## config.mk

```make
export PLATFORM = ihp-sg13g2
export DESIGN_NAME = hazard_scoreboard
export DESIGN_NICKNAME = d
export VERILOG_FILES = /design/src/rtl/hazard_pkg.sv /design/src/rtl/hazard_sb_entry.sv /design/src/rtl/hazard_scoreboard.sv
export SDC_FILE = /design/constraint.sdc
export NUM_CORES = 1
export LEC_CHECK = 0
export ABC_AREA = 1
export BUFFER_PORTS_ARGS = -buffer_cell sg13g2_buf_2
export CAP_MARGIN = 20
export CORE_MARGIN = 18
export CORE_UTILIZATION = 45
export CTS_CLUSTER_DIAMETER = 100
export DETAILED_ROUTE_END_ITERATION = 8
export PLACE_DENSITY = 0.75
export SETUP_SLACK_MARGIN = 0.2
export SLEW_MARGIN = 20
export SYNTH_ARGS = -nofsm -noshare
export SYNTH_HDL_FRONTEND = slang
export SYNTH_HIERARCHICAL = 1
export SYNTH_SLANG_ARGS = --single-unit
```

## constraint.sdc

```tcl
create_clock -name clk -period 1.4 [get_ports clk]
set_clock_uncertainty 0.05 [all_clocks]
set_input_delay 0.14 -clock clk [delete_from_list [all_inputs] [get_ports clk]]
set_output_delay 0.14 -clock clk [all_outputs]
set_load 0.1 [all_outputs]
```

## src/rtl/hazard_pkg.sv

```systemverilog
// hazard_pkg: shared defaults and counter sizing for the hazard scoreboard
package hazard_pkg;
    localparam int DEF_NUM_REGS      = 8;
    localparam int DEF_RW            = $clog2(DEF_NUM_REGS);
    localparam int DEF_NOFWD_DIST    = 2;
    localparam int DEF_LOAD_USE_DIST = 1;

    function automatic int cnt_width(input int a, input int b);
        return $clog2(((a > b) ? a : b) + 1);
    endfunction
endpackage

```

## src/rtl/hazard_sb_entry.sv

```systemverilog
// hazard_sb_entry: one per-register hazard down-counter with load, restore and saturating decrement
module hazard_sb_entry #(
    parameter int CW = 2
) (
    input  logic          clk,
    input  logic          rst,
    input  logic          load,
    input  logic [CW-1:0] load_val,
    input  logic          restore,
    input  logic [CW-1:0] restore_val,
    output logic [CW-1:0] cnt
);
    logic [CW-1:0] dec;

    // saturating decrement and the larger of a new write distance or the remaining one
    always_comb begin
        dec = (cnt == '0) ? '0 : cnt - 1'b1;
    end

    // restore undoes a squashed write; a load never shortens an outstanding hazard
    always_ff @(posedge clk) begin
        if (rst) cnt <= '0;
        else if (restore) cnt <= restore_val;
        else if (load) cnt <= (load_val > dec) ? load_val : dec;
        else cnt <= dec;
    end
endmodule

```

## src/rtl/hazard_scoreboard.sv

```systemverilog
// hazard_scoreboard: per-register RAW hazard tracking with stall, flush undo and stall counting
// Macro HAZARD_SCOREBOARD_FWD_EN: forwarding present, only load-use distances are tracked
module hazard_scoreboard
    import hazard_pkg::*;
#(
    parameter int NUM_REGS      = DEF_NUM_REGS,
    parameter int NOFWD_DIST    = DEF_NOFWD_DIST,
    parameter int LOAD_USE_DIST = DEF_LOAD_USE_DIST
) (
    input  logic                        clk,
    input  logic                        rst,
    input  logic                        id_valid,
    input  logic [$clog2(NUM_REGS)-1:0] id_rs,
    input  logic [$clog2(NUM_REGS)-1:0] id_rt,
    input  logic                        id_reads_rs,
    input  logic                        id_reads_rt,
    input  logic                        id_reg_write,
    input  logic                        id_is_load,
    input  logic [$clog2(NUM_REGS)-1:0] id_dest,
    input  logic                        flush,
    output logic                        stall,
    output logic                        pc_write_en,
    output logic                        if_id_write_en,
    output logic [NUM_REGS-1:0]         pending,
    output logic [15:0]                 stall_count
);
    localparam int RW = $clog2(NUM_REGS);
    localparam int CW = cnt_width(NOFWD_DIST, LOAD_USE_DIST);
`ifdef HAZARD_SCOREBOARD_FWD_EN
    localparam int LD_VAL  = LOAD_USE_DIST;
    localparam int ALU_VAL = 0;
`else
    localparam int LD_VAL  = NOFWD_DIST;
    localparam int ALU_VAL = NOFWD_DIST;
`endif

    logic [CW-1:0] cnt [NUM_REGS];
    logic [CW-1:0] shadow;
    logic [CW-1:0] shadow_dec;
    logic [CW-1:0] dest_dec;
    logic [CW-1:0] load_val;
    logic [RW-1:0] last_dest;
    logic          last_valid;
    logic          issue;
    logic          restore;
    logic [15:0]   sc;

    // hazard detection reads pre-update counters; reset and flush suppress the stall at once
    always_comb begin
        stall = id_valid & ~flush & ~rst &
                ((id_reads_rs & (cnt[id_rs] != '0)) | (id_reads_rt & (cnt[id_rt] != '0)));
        issue = id_valid & id_reg_write & ~stall & ~flush;
        restore = flush & last_valid;
        load_val = id_is_load ? CW'(LD_VAL) : CW'(ALU_VAL);
        dest_dec = (cnt[id_dest] == '0) ? '0 : cnt[id_dest] - 1'b1;
        shadow_dec = (shadow == '0) ? '0 : shadow - 1'b1;
        pc_write_en = ~stall;
        if_id_write_en = ~stall;
        stall_count = rst ? '0 : sc;
    end

    for (genvar i = 0; i < NUM_REGS; i++) begin : g_entry
        hazard_sb_entry #(.CW(CW)) u_entry (
            .clk         (clk),
            .rst         (rst),
            .load        (issue && id_dest == RW'(i)),
            .load_val    (load_val),
            .restore     (restore && last_dest == RW'(i)),
            .restore_val (shadow_dec),
            .cnt         (cnt[i])
        );
        assign pending[i] = ~rst & (cnt[i] != '0);
    end

    // remember the most recent write so a flush next cycle can undo it; count stalled cycles
    always_ff @(posedge clk) begin
        if (rst) begin
            shadow <= '0;
            last_dest <= '0;
            last_valid <= 1'b0;
            sc <= '0;
        end else begin
            last_valid <= issue;
            if (issue) begin
                last_dest <= id_dest;
                shadow <= dest_dec;
            end
            if (stall && sc != 16'hFFFF) sc <= sc + 16'd1;
        end
    end
endmodule

```

==> impl_metrics.ini, run 1 <==
[critical_path]
startpoint_type = flip-flop
end_kind = flip-flop
cp.arrival_ps = 1640
reg2reg_depth = 12
crit_fanout = 2
critPathRequiredTime_ps = 1460
critPathKind = reg2reg

[clock_tree]
clk_transition_reported_paths_ps = 50
hold_buffers = 0
cts.sinks = 38
h-tree-depth = 3
cts_tree = done
clk_latency_ps = 230
cts_root_buf = buf_4
cts_buffer_depth = 2
cts_buffers = 9

[drt]
metal4_length_um = 536
dr_wl_metal3_mm = 4.943
drt-pass1-iter-count = 4
wl_per_cell_um = 18.63
wirelength_mm = 12.11
ant_nets = 0
drc = 0
vias_per_cell = 4.989
drtIter0Drc = 238
vias = 3243
drt-metal2-wl_mm = 6.630

[die]
ios = 44
start_util_pct = 45.79
nWellTaps = 0
rows = 28
die_w_um = 143.4
core_area_um2 = 11330
dieArea_um2 = 20550
die_h_um = 143.4

[power]
ir_drop_mv = 5.190
p_per_area_nw_per_um2 = 301.5
p_leak_uw = 0.2837

[sta]
tns_ps = -4048
rsz0062_at_grt = true
setup-violations-final = 37
max_slew_margin_pct = 83.56
drv_slew = 0
hold_viol_final = 0
layout_setup_ws_ps = -180.6
tightest_slew_ps = 412.3
fmax_mhz = 632.7
drv_fanout = 0
period_minus_slack_ps = 1581
fin_crit_sh_pct = 112.9

[run_status]
status = finished, violations left
violations = negative setup slack

[finish]
regArea_um2 = 1871
post-route-util_pct = 66.27
nets = 662
multi_input_area_um2 = 2948
final_cells = 650
num_antenna_cells = 0
area_growth_pct = 44.74
fillers = 594
layout-drive-gt1-share_pct = 28.15

[global_routing]
grtUsageTotal_pct = 8.160
grt_max_degree = 9
grt_overflow = 0
grt_pass1_vias = 3185
grt_antenna_before_repair = 0
grt_pass1_wl_mm = 19.16

[run]
maxCapViolations = 0

[synthesis]
syn_area_um2 = 5187
synth_cell_type_count = 25
synth_seq_area_share_pct = 35.89
ys_seq_elements = 38
synth.largest_area_cell = dfrbpq_1
synth_top_area_share_pct = 35.89
synth_ff_type = dfrbpq_1
synth_common_cells = inv_1, nand2_1, nor2_1
syn_inst = 439
synth_top_cells_by_area = dfrbpq_1, nand2_1, nand3_1, nor2_1, inv_1
yosysMostFrequentCell = inv_1
yosys_warnings = 11
avgSynthCellArea_um2 = 11.82

[placed_design]
hpwl_mm = 9.082
io_buffers = 42
gp_congestion = 0.4700
dp_cells = 592

[hold_path]
whs_path_depth = 2
hp-class = in2reg
state kept, by name, indices dropped and copies added (netlist names):
register             cells
last_dest                3
sc                      16
g_entry.u_entry/cnt     16
shadow                   2
last_valid               1
through the flow:
step	hold WS, ps	worst slack (ps)	total power, µW	instance area (µm²)
after floorplan	146.3	-92.70	1630	5714
after global placement	240.8	-98.14	1701	6828
after detailed placement	255.8	-141.9	1706	6828
after CTS	76.89	-143.2	2265	7359
after global routing	63.98	-287.3	2348	7508
final	73.90	-180.6	2264	7508
layout make-up:
type                       instances  share of cell area, %
timing repair buffer             151                  20.90
tie                               62                  5.993
clock inverter                     2                 0.1450
inverter                          84                  6.549
clock buffer                      14                  2.223
multi-input combinational        299                  39.27
sequential                        38                  24.92
worst max-delay path: stages, from the launching register on:
cell and delay [ps]:
dfrbpq_2 190, nand2_2 60, nor3_2 90, nand4_1 180
nor3_2 120, nand3_1 140, nor3_2 110, buf_1 100
buf_2 90, inv_2 40, buf_1 60, o21ai_1 100
and3_1 140
layer usage:
metal	GRT usage [%]	part of all wire, %
Metal5	0	0
Metal4	0.04558	4.4
Metal3	11.94	41
Metal2	21.83	55
power breakdown:
| part | switching [µW] | total, µW | internal, µW |
|---|---|---|---|
| registers | 5.72 | 1490 | 1480 |
| clock network | 273 | 553 | 280 |
| logic | 145 | 224 | 79.4 |
cell families after synthesis:
family | after synthesis | synth area share (%)
simple gates | 255 | 43.16
compound gates | 41 | 7.515
other cells | 10 | 1.399
buf+inv | 92 | 11.19
xor+xnor | 3 | 0.8395
flops | 38 | 35.89
cells in the final DEF, fill, tap and decap left out, types with 2 or more instances in the layout:
master,netlist,layout
a21oi_1,31,25
nand2_1,68,41
nand3b_1,3,3
nand3_1,52,52
o21ai_1,2,2
buf_8,2,4
nand4_1,3,3
nor2_2,0,34
and3_1,10,10
inv_2,10,19
buf_16,0,8
a21oi_2,0,6
nand2_2,11,38
buf_2,0,41
a22oi_1,7,7
buf_4,2,13
tielo,1,8
nor3_1,10,8
nor3_2,11,13
nor2b_2,0,2
dfrbpq_1,38,33
dfrbpq_2,0,5
nand2b_1,3,3
inv_1,74,67
tiehi,9,54
xnor2_1,3,3
nor2_1,57,23
buf_1,4,99
nor2b_1,26,24
timing repair:
action                                  4_1_cts  5_1_grt
hold endpoints to repair                      0        0
gates resized for setup                      39       12
endpoints found under the setup margin       41       41
setup buffers                                28       14
gates cloned                                  0        0
pin swaps                                    18       19
final timing paths:
| path | startpoint | endpoint | slack, ps |
|---|---|---|---|
| setup / recovery | sc[1] | sc[13] | -180 |
| hold reg to reg | shadow[1] | shadow[1] | 260 |
| hold / removal | rst | g_entry[5].u_entry/cnt[1] | 70 |
| setup reg to reg | sc[1] | sc[13] | -180 |
No activity file was read; power rests on OpenSTA's default activity.
==> run 2, diff against run 1 <==
--- a/config.mk
+++ b/config.mk
@@ -12,7 +12,7 @@
 export CORE_UTILIZATION = 45
 export CTS_CLUSTER_DIAMETER = 100
 export DETAILED_ROUTE_END_ITERATION = 8
-export PLACE_DENSITY = 0.75
+export PLACE_DENSITY = 0.72
 export SETUP_SLACK_MARGIN = 0.2
 export SLEW_MARGIN = 20
 export SYNTH_ARGS = -nofsm -noshare
==> constraint.sdc (replaced) <==
create_clock -name clk -period 1.89 [get_ports clk]
set_clock_uncertainty 0.05 [all_clocks]
set_input_delay 0.189 -clock clk [delete_from_list [all_inputs] [get_ports clk]]
set_output_delay 0.189 -clock clk [all_outputs]
set_load 0.1 [all_outputs]
==> run 2 against run 1 <==
The run now ends clean. Clock power decreased by 33%. Total power fell by 28%. Global-route usage down 0.94 points. Critical path type unchanged.
==> impl_metrics.ini, run 2 (same netlist as run 1, synthesis figures left out) <==
[sta]
fin_crit_sh_pct = 89.09
tns_ps = 0
fin_hold_ws_ps = 69.17
drv_fanout = 0
fmax_mhz = 593.9
drv_slew = 0
setup-violations-final = 0
period_minus_slack_ps = 1684
rsz0062_at_grt = true
max_slew_margin_pct = 85.22
hold_viol_final = 0
tightest_slew_ps = 370.6

[drt]
vias = 3083
ant_nets = 0
wirelength_mm = 11.05
vias_per_cell = 5.138
wl_per_cell_um = 18.42
metal4_length_um = 550
drc = 0
drt-metal2-wl_mm = 6.225
drtIter0Drc = 243
drt-pass1-iter-count = 4
dr_wl_metal3_mm = 4.274

[die]
start_util_pct = 45.79
core_area_um2 = 11330
nWellTaps = 0
dieArea_um2 = 20550
rows = 28
die_w_um = 143.4
ios = 44
die_h_um = 143.4

[clock_tree]
cts_tree = done
clk_transition_reported_paths_ps = 50
cts_buffers = 9
cts_root_buf = buf_4
cts.sinks = 38
h-tree-depth = 3
hold_buffers = 0
cts_buffer_depth = 2
clk_latency_ps = 230

[critical_path]
r2r_start = sc[0]
cp.arrival_ps = 1740
r2r_end = sc[2]
cp-startpoint = sc[0]
reg2reg_depth = 12
crit_fanout = 7
critPathKind = reg2reg
startpoint_type = flip-flop
end_kind = flip-flop
crit_end = sc[2]
r2r_setup_slack_ps = 210
critPathRequiredTime_ps = 1940

[power]
p_leak_uw = 0.3139
ir_drop_mv = 2.923
power_uw = 1619
p_per_area_nw_per_um2 = 240.9

[global_routing]
grt_max_degree = 9
grt_pass1_wl_mm = 16.89
grtUsageTotal_pct = 7.220
grt_overflow = 0
grt_antenna_before_repair = 0
grt_pass1_vias = 2904

[placed_design]
dp_cells = 543
io_buffers = 42
gp_congestion = 0.4641
hpwl_mm = 8.217

[finish]
post-route-util_pct = 59.30
layout_commonest_cell = inv_1
nets = 617
most-common-layout-cells = inv_1, nand2_1, tiehi
num_antenna_cells = 0
final_cells = 600
area_growth_pct = 29.52
layout-drive-gt1-share_pct = 24.00
top_regs = g_entry.u_entry/cnt x16, sc x16, last_dest x3

[hold_path]
hp-class = in2reg

[run_status]
status = completed

[run]
maxCapViolations = 0
run 2: cell count changes in the layout (fill, tap and decap cells not counted), sizes merged:
cell  delta
buf     -50
run 2: worst min-delay path by stage:
| stage | depth (start not counted) | from | endpoint | slack (ps) |
|---|---|---|---|---|
| 6_report | 2 | rst | g_entry[5].u_entry/cnt[1] | 70 |
| 5_1_grt | 2 | rst | g_entry[5].u_entry/cnt[1] | 50 |
| 4_1_cts | 2 | rst | g_entry[5].u_entry/cnt[1] | 60 |
| 3_5_place_dp | 2 | sc[12] | sc[12] | 250 |
| 3_3_place_gp | 2 | sc[12] | sc[12] | 240 |
| 2_1_floorplan | 1 | rst | g_entry[0].u_entry/cnt[1] | 200 |
run 2: timing repair:
item / in CTS / in global routing
setup buffers: 29 / 17
resized for setup: 19 / 48
pin swaps: 6 / 18
endpoints found under the setup margin: 24 / 39
run 2: critical path, cell delays in order (launching register included):
cell	delay (ps)
dfrbpq_2	190
nand2_2	60
nor3_2	100
nand4_1	180
nor3_2	120
nand3_1	150
nor3_2	130
nand3_1	150
buf_2	160
buf_2	100
nand2_2	50
nand2_2	60
a21oi_2	60
run 2: through the flow:
step / setup WS, ps / cell area, µm²
6_report: 206.3 / 6719
5_1_grt: 46.73 / 6719
4_1_cts: 203.1 / 6401
3_5_place_dp: 104.5 / 5988
3_3_place_gp: 130.9 / 5988
2_1_floorplan: 382.5 / 5567
run 2: power by group:
part           total (µW)  internal (µW)  switching [µW]
logic                 141           46.4            94.5
registers            1100           1100            5.37
clock network         373            178             195
total                1620           1320             295
run 2: routing by layer:
metal / GRT usage [%] / share of wire [%] / vias to the layer above
Metal5: 0 / 0.0090 / -
Metal4: 0 / 5.0 / 2
Metal3: 10.59 / 39 / 101
Metal2: 19.33 / 56 / 1319
Metal1: - / - / 1661
run 2: layout make-up:
cell class / count / area, µm²
Tie cell: 62 / 450.0
Multi-Input combinational cell: 299 / 2776
Clock buffer: 9 / 130.6
Clock inverter: 2 / 10.89
Timing Repair Buffer: 106 / 970.7
Inverter: 84 / 486.3
Sequential cell: 38 / 1894
Fill cell: 649 / 4610
==> run 3, diff against run 2 <==
--- a/config.mk
+++ b/config.mk
@@ -13,6 +13,7 @@
 export CTS_CLUSTER_DIAMETER = 100
 export DETAILED_ROUTE_END_ITERATION = 8
 export PLACE_DENSITY = 0.72
+export RECOVER_POWER = 100
 export SETUP_SLACK_MARGIN = 0.2
 export SLEW_MARGIN = 20
 export SYNTH_ARGS = -nofsm -noshare
==> run 3 against run 2 <==
Clock power barely moved. Combinational power about the same. Sequential power about the same. Worst setup slack improved by 5.6 ps. Wire length hardly changed. First-iteration DRC count fell by 12%. Hold slack improved by 2.4 ps. Total power fell by 0.16%. Critical endpoint unchanged. Largest cell class unchanged.
==> impl_metrics.ini, run 3 (same netlist as run 1, synthesis figures left out) <==
[die]
start_util_pct = 45.79
die_w_um = 143.4
rows = 28
die_h_um = 143.4
ios = 44
dieArea_um2 = 20550
nWellTaps = 0
core_area_um2 = 11330

[critical_path]
cp.arrival_ps = 1730
startpoint_type = flip-flop
critPathKind = reg2reg
end_kind = flip-flop
crit_fanout = 7
r2r_start = sc[0]
crit_chain = nand2_2, nor3_2, nand4_1, nor3_2, nand3_1, nor3_2, nand3_1, buf_2, buf_2, nand2_2, nand2_2, a21oi_2
critPathRequiredTime_ps = 1940
slowest_stage = dfrbpq_2
reg2reg_depth = 12
r2r_end = sc[2]
cp_slowest_stage_delay_ps = 190
r2r_setup_slack_ps = 210

[power]
combPwrFrac_pct = 8.7
p_int_uw = 1322
p_leak_uw = 0.3136
swShare_pct = 18.16
p_switching_uw = 293.4
clock_power_share_pct = 23.0
p_per_area_nw_per_um2 = 242.3
seq_power_share_pct = 68.3
ir_drop_mv = 2.921

[global_routing]
grt_pass1_vias = 2904
grt_pass1_wl_mm = 16.89
grt_overflow = 0
grt_max_degree = 9
grtUsageTotal_pct = 7.220
grt_antenna_before_repair = 0

[sta]
tns_ps = 0
setup-violations-final = 0
fmax_mhz = 595.9
fin_hold_ws_ps = 71.62
fin_crit_sh_pct = 88.79
period_minus_slack_ps = 1678
drv_slew = 0
hold_viol_final = 0
tightest_slew_ps = 425.7
rsz0062_at_grt = true
drv_fanout = 0
max_slew_margin_pct = 83.02

[finish]
final_cells = 600
area_growth_pct = 28.58
num_antenna_cells = 0
multi_input_area_um2 = 2772
layout_commonest_cell = buf_1
layout-drive-gt1-share_pct = 19.67
nets = 617
regArea_um2 = 1894
final_area_um2 = 6670
fillers = 660
most-common-layout-cells = buf_1, inv_1, nand2_1
top_regs = g_entry.u_entry/cnt x16, sc x16, last_dest x3

[drt]
wirelength_mm = 11.06
vias_per_cell = 5.120
vias = 3072
wl_per_cell_um = 18.44
ant_nets = 0
drtIter0Drc = 213
drt-pass1-iter-count = 4
drc = 0

[clock_tree]
cts_buffers = 9
hold_buffers = 0
h-tree-depth = 3
cts_buffer_depth = 2
cts_root_buf = buf_4
clk_latency_ps = 220
clk_transition_reported_paths_ps = 50
cts.sinks = 38
cts_tree = done

[placed_design]
placed_area_um2 = 5988
io_buffers = 42
dp_cells = 543
gp_congestion = 0.4641
hpwl_mm = 8.217

[hold_path]
whs_path_depth = 2
holdPathEnd = g_entry[5].u_entry/cnt[1]
hp-class = in2reg
hold_start = rst

[run]
maxCapViolations = 0

[run_status]
status = completed
## run 3: repair_timing
item                                    CTS  global route
hold endpoints to repair                  0             0
gates resized for setup                  19            48
endpoints found under the setup margin   24            39
pin swaps                                 6            18
setup buffers                            29            17
## run 3: worst max-delay path, delay by kind of cell, from the launching register on
| kind | cells | cell delay [ps] |
|---|---|---|
| flip-flops | 1 | 190 |
| AND/OR/NAND/NOR | 9 | 990 |
| AO/OA/AOI/OAI | 1 | 60 |
| buffers and inverters | 2 | 260 |
## run 3: power groups by stage
stage	registers [µW]	logic (µW)	clock network, µW
after floorplan	1110	88.1	0
after global placement	1120	125	0
after detailed placement	1120	126	0
after CTS	1100	129	386
after global routing	1100	155	426
final	1100	140	372
## run 3: how the worst max path moves through the flow
stage	startpoint	endpoint	slack, ps	cells past startpoint
2_1_floorplan	sc[1]	sc[1]	380	11
3_3_place_gp	sc[1]	sc[2]	130	12
3_5_place_dp	sc[1]	sc[2]	100	12
4_1_cts	g_entry[6].u_entry/cnt[1]	stall	200	11
5_1_grt	sc[2]	sc[2]	50	12
6_report	sc[0]	sc[2]	210	12
## run 3: final cells by class
class	instances	share of cell area (%)
tie	62	6.746
multi-input combinational	299	41.57
timing repair buffer	106	13.87
inverter	84	7.291
clock inverter	2	0.1632
sequential	38	28.40
clock buffer	9	1.959
## run 3: through the flow
step | power [µW] | utilization (%) | setup slack (ps)
after floorplan | 1202 | - | 382.5
after global placement | 1240 | 52.85 | 130.9
after detailed placement | 1242 | 52.85 | 104.5
after CTS | 1617 | 56.50 | 203.1
after global routing | 1684 | 58.87 | 46.73
final | 1616 | 58.87 | 211.8
## run 3: metal layers
metal / vias to the layer above / global-route usage (%) / wire length, µm
Metal5: - / 0 / 14
Metal4: 2 / 0 / 622
Metal3: 99 / 10.59 / 4247
Metal2: 1310 / 19.33 / 6175
Metal1: 1661 / - / -
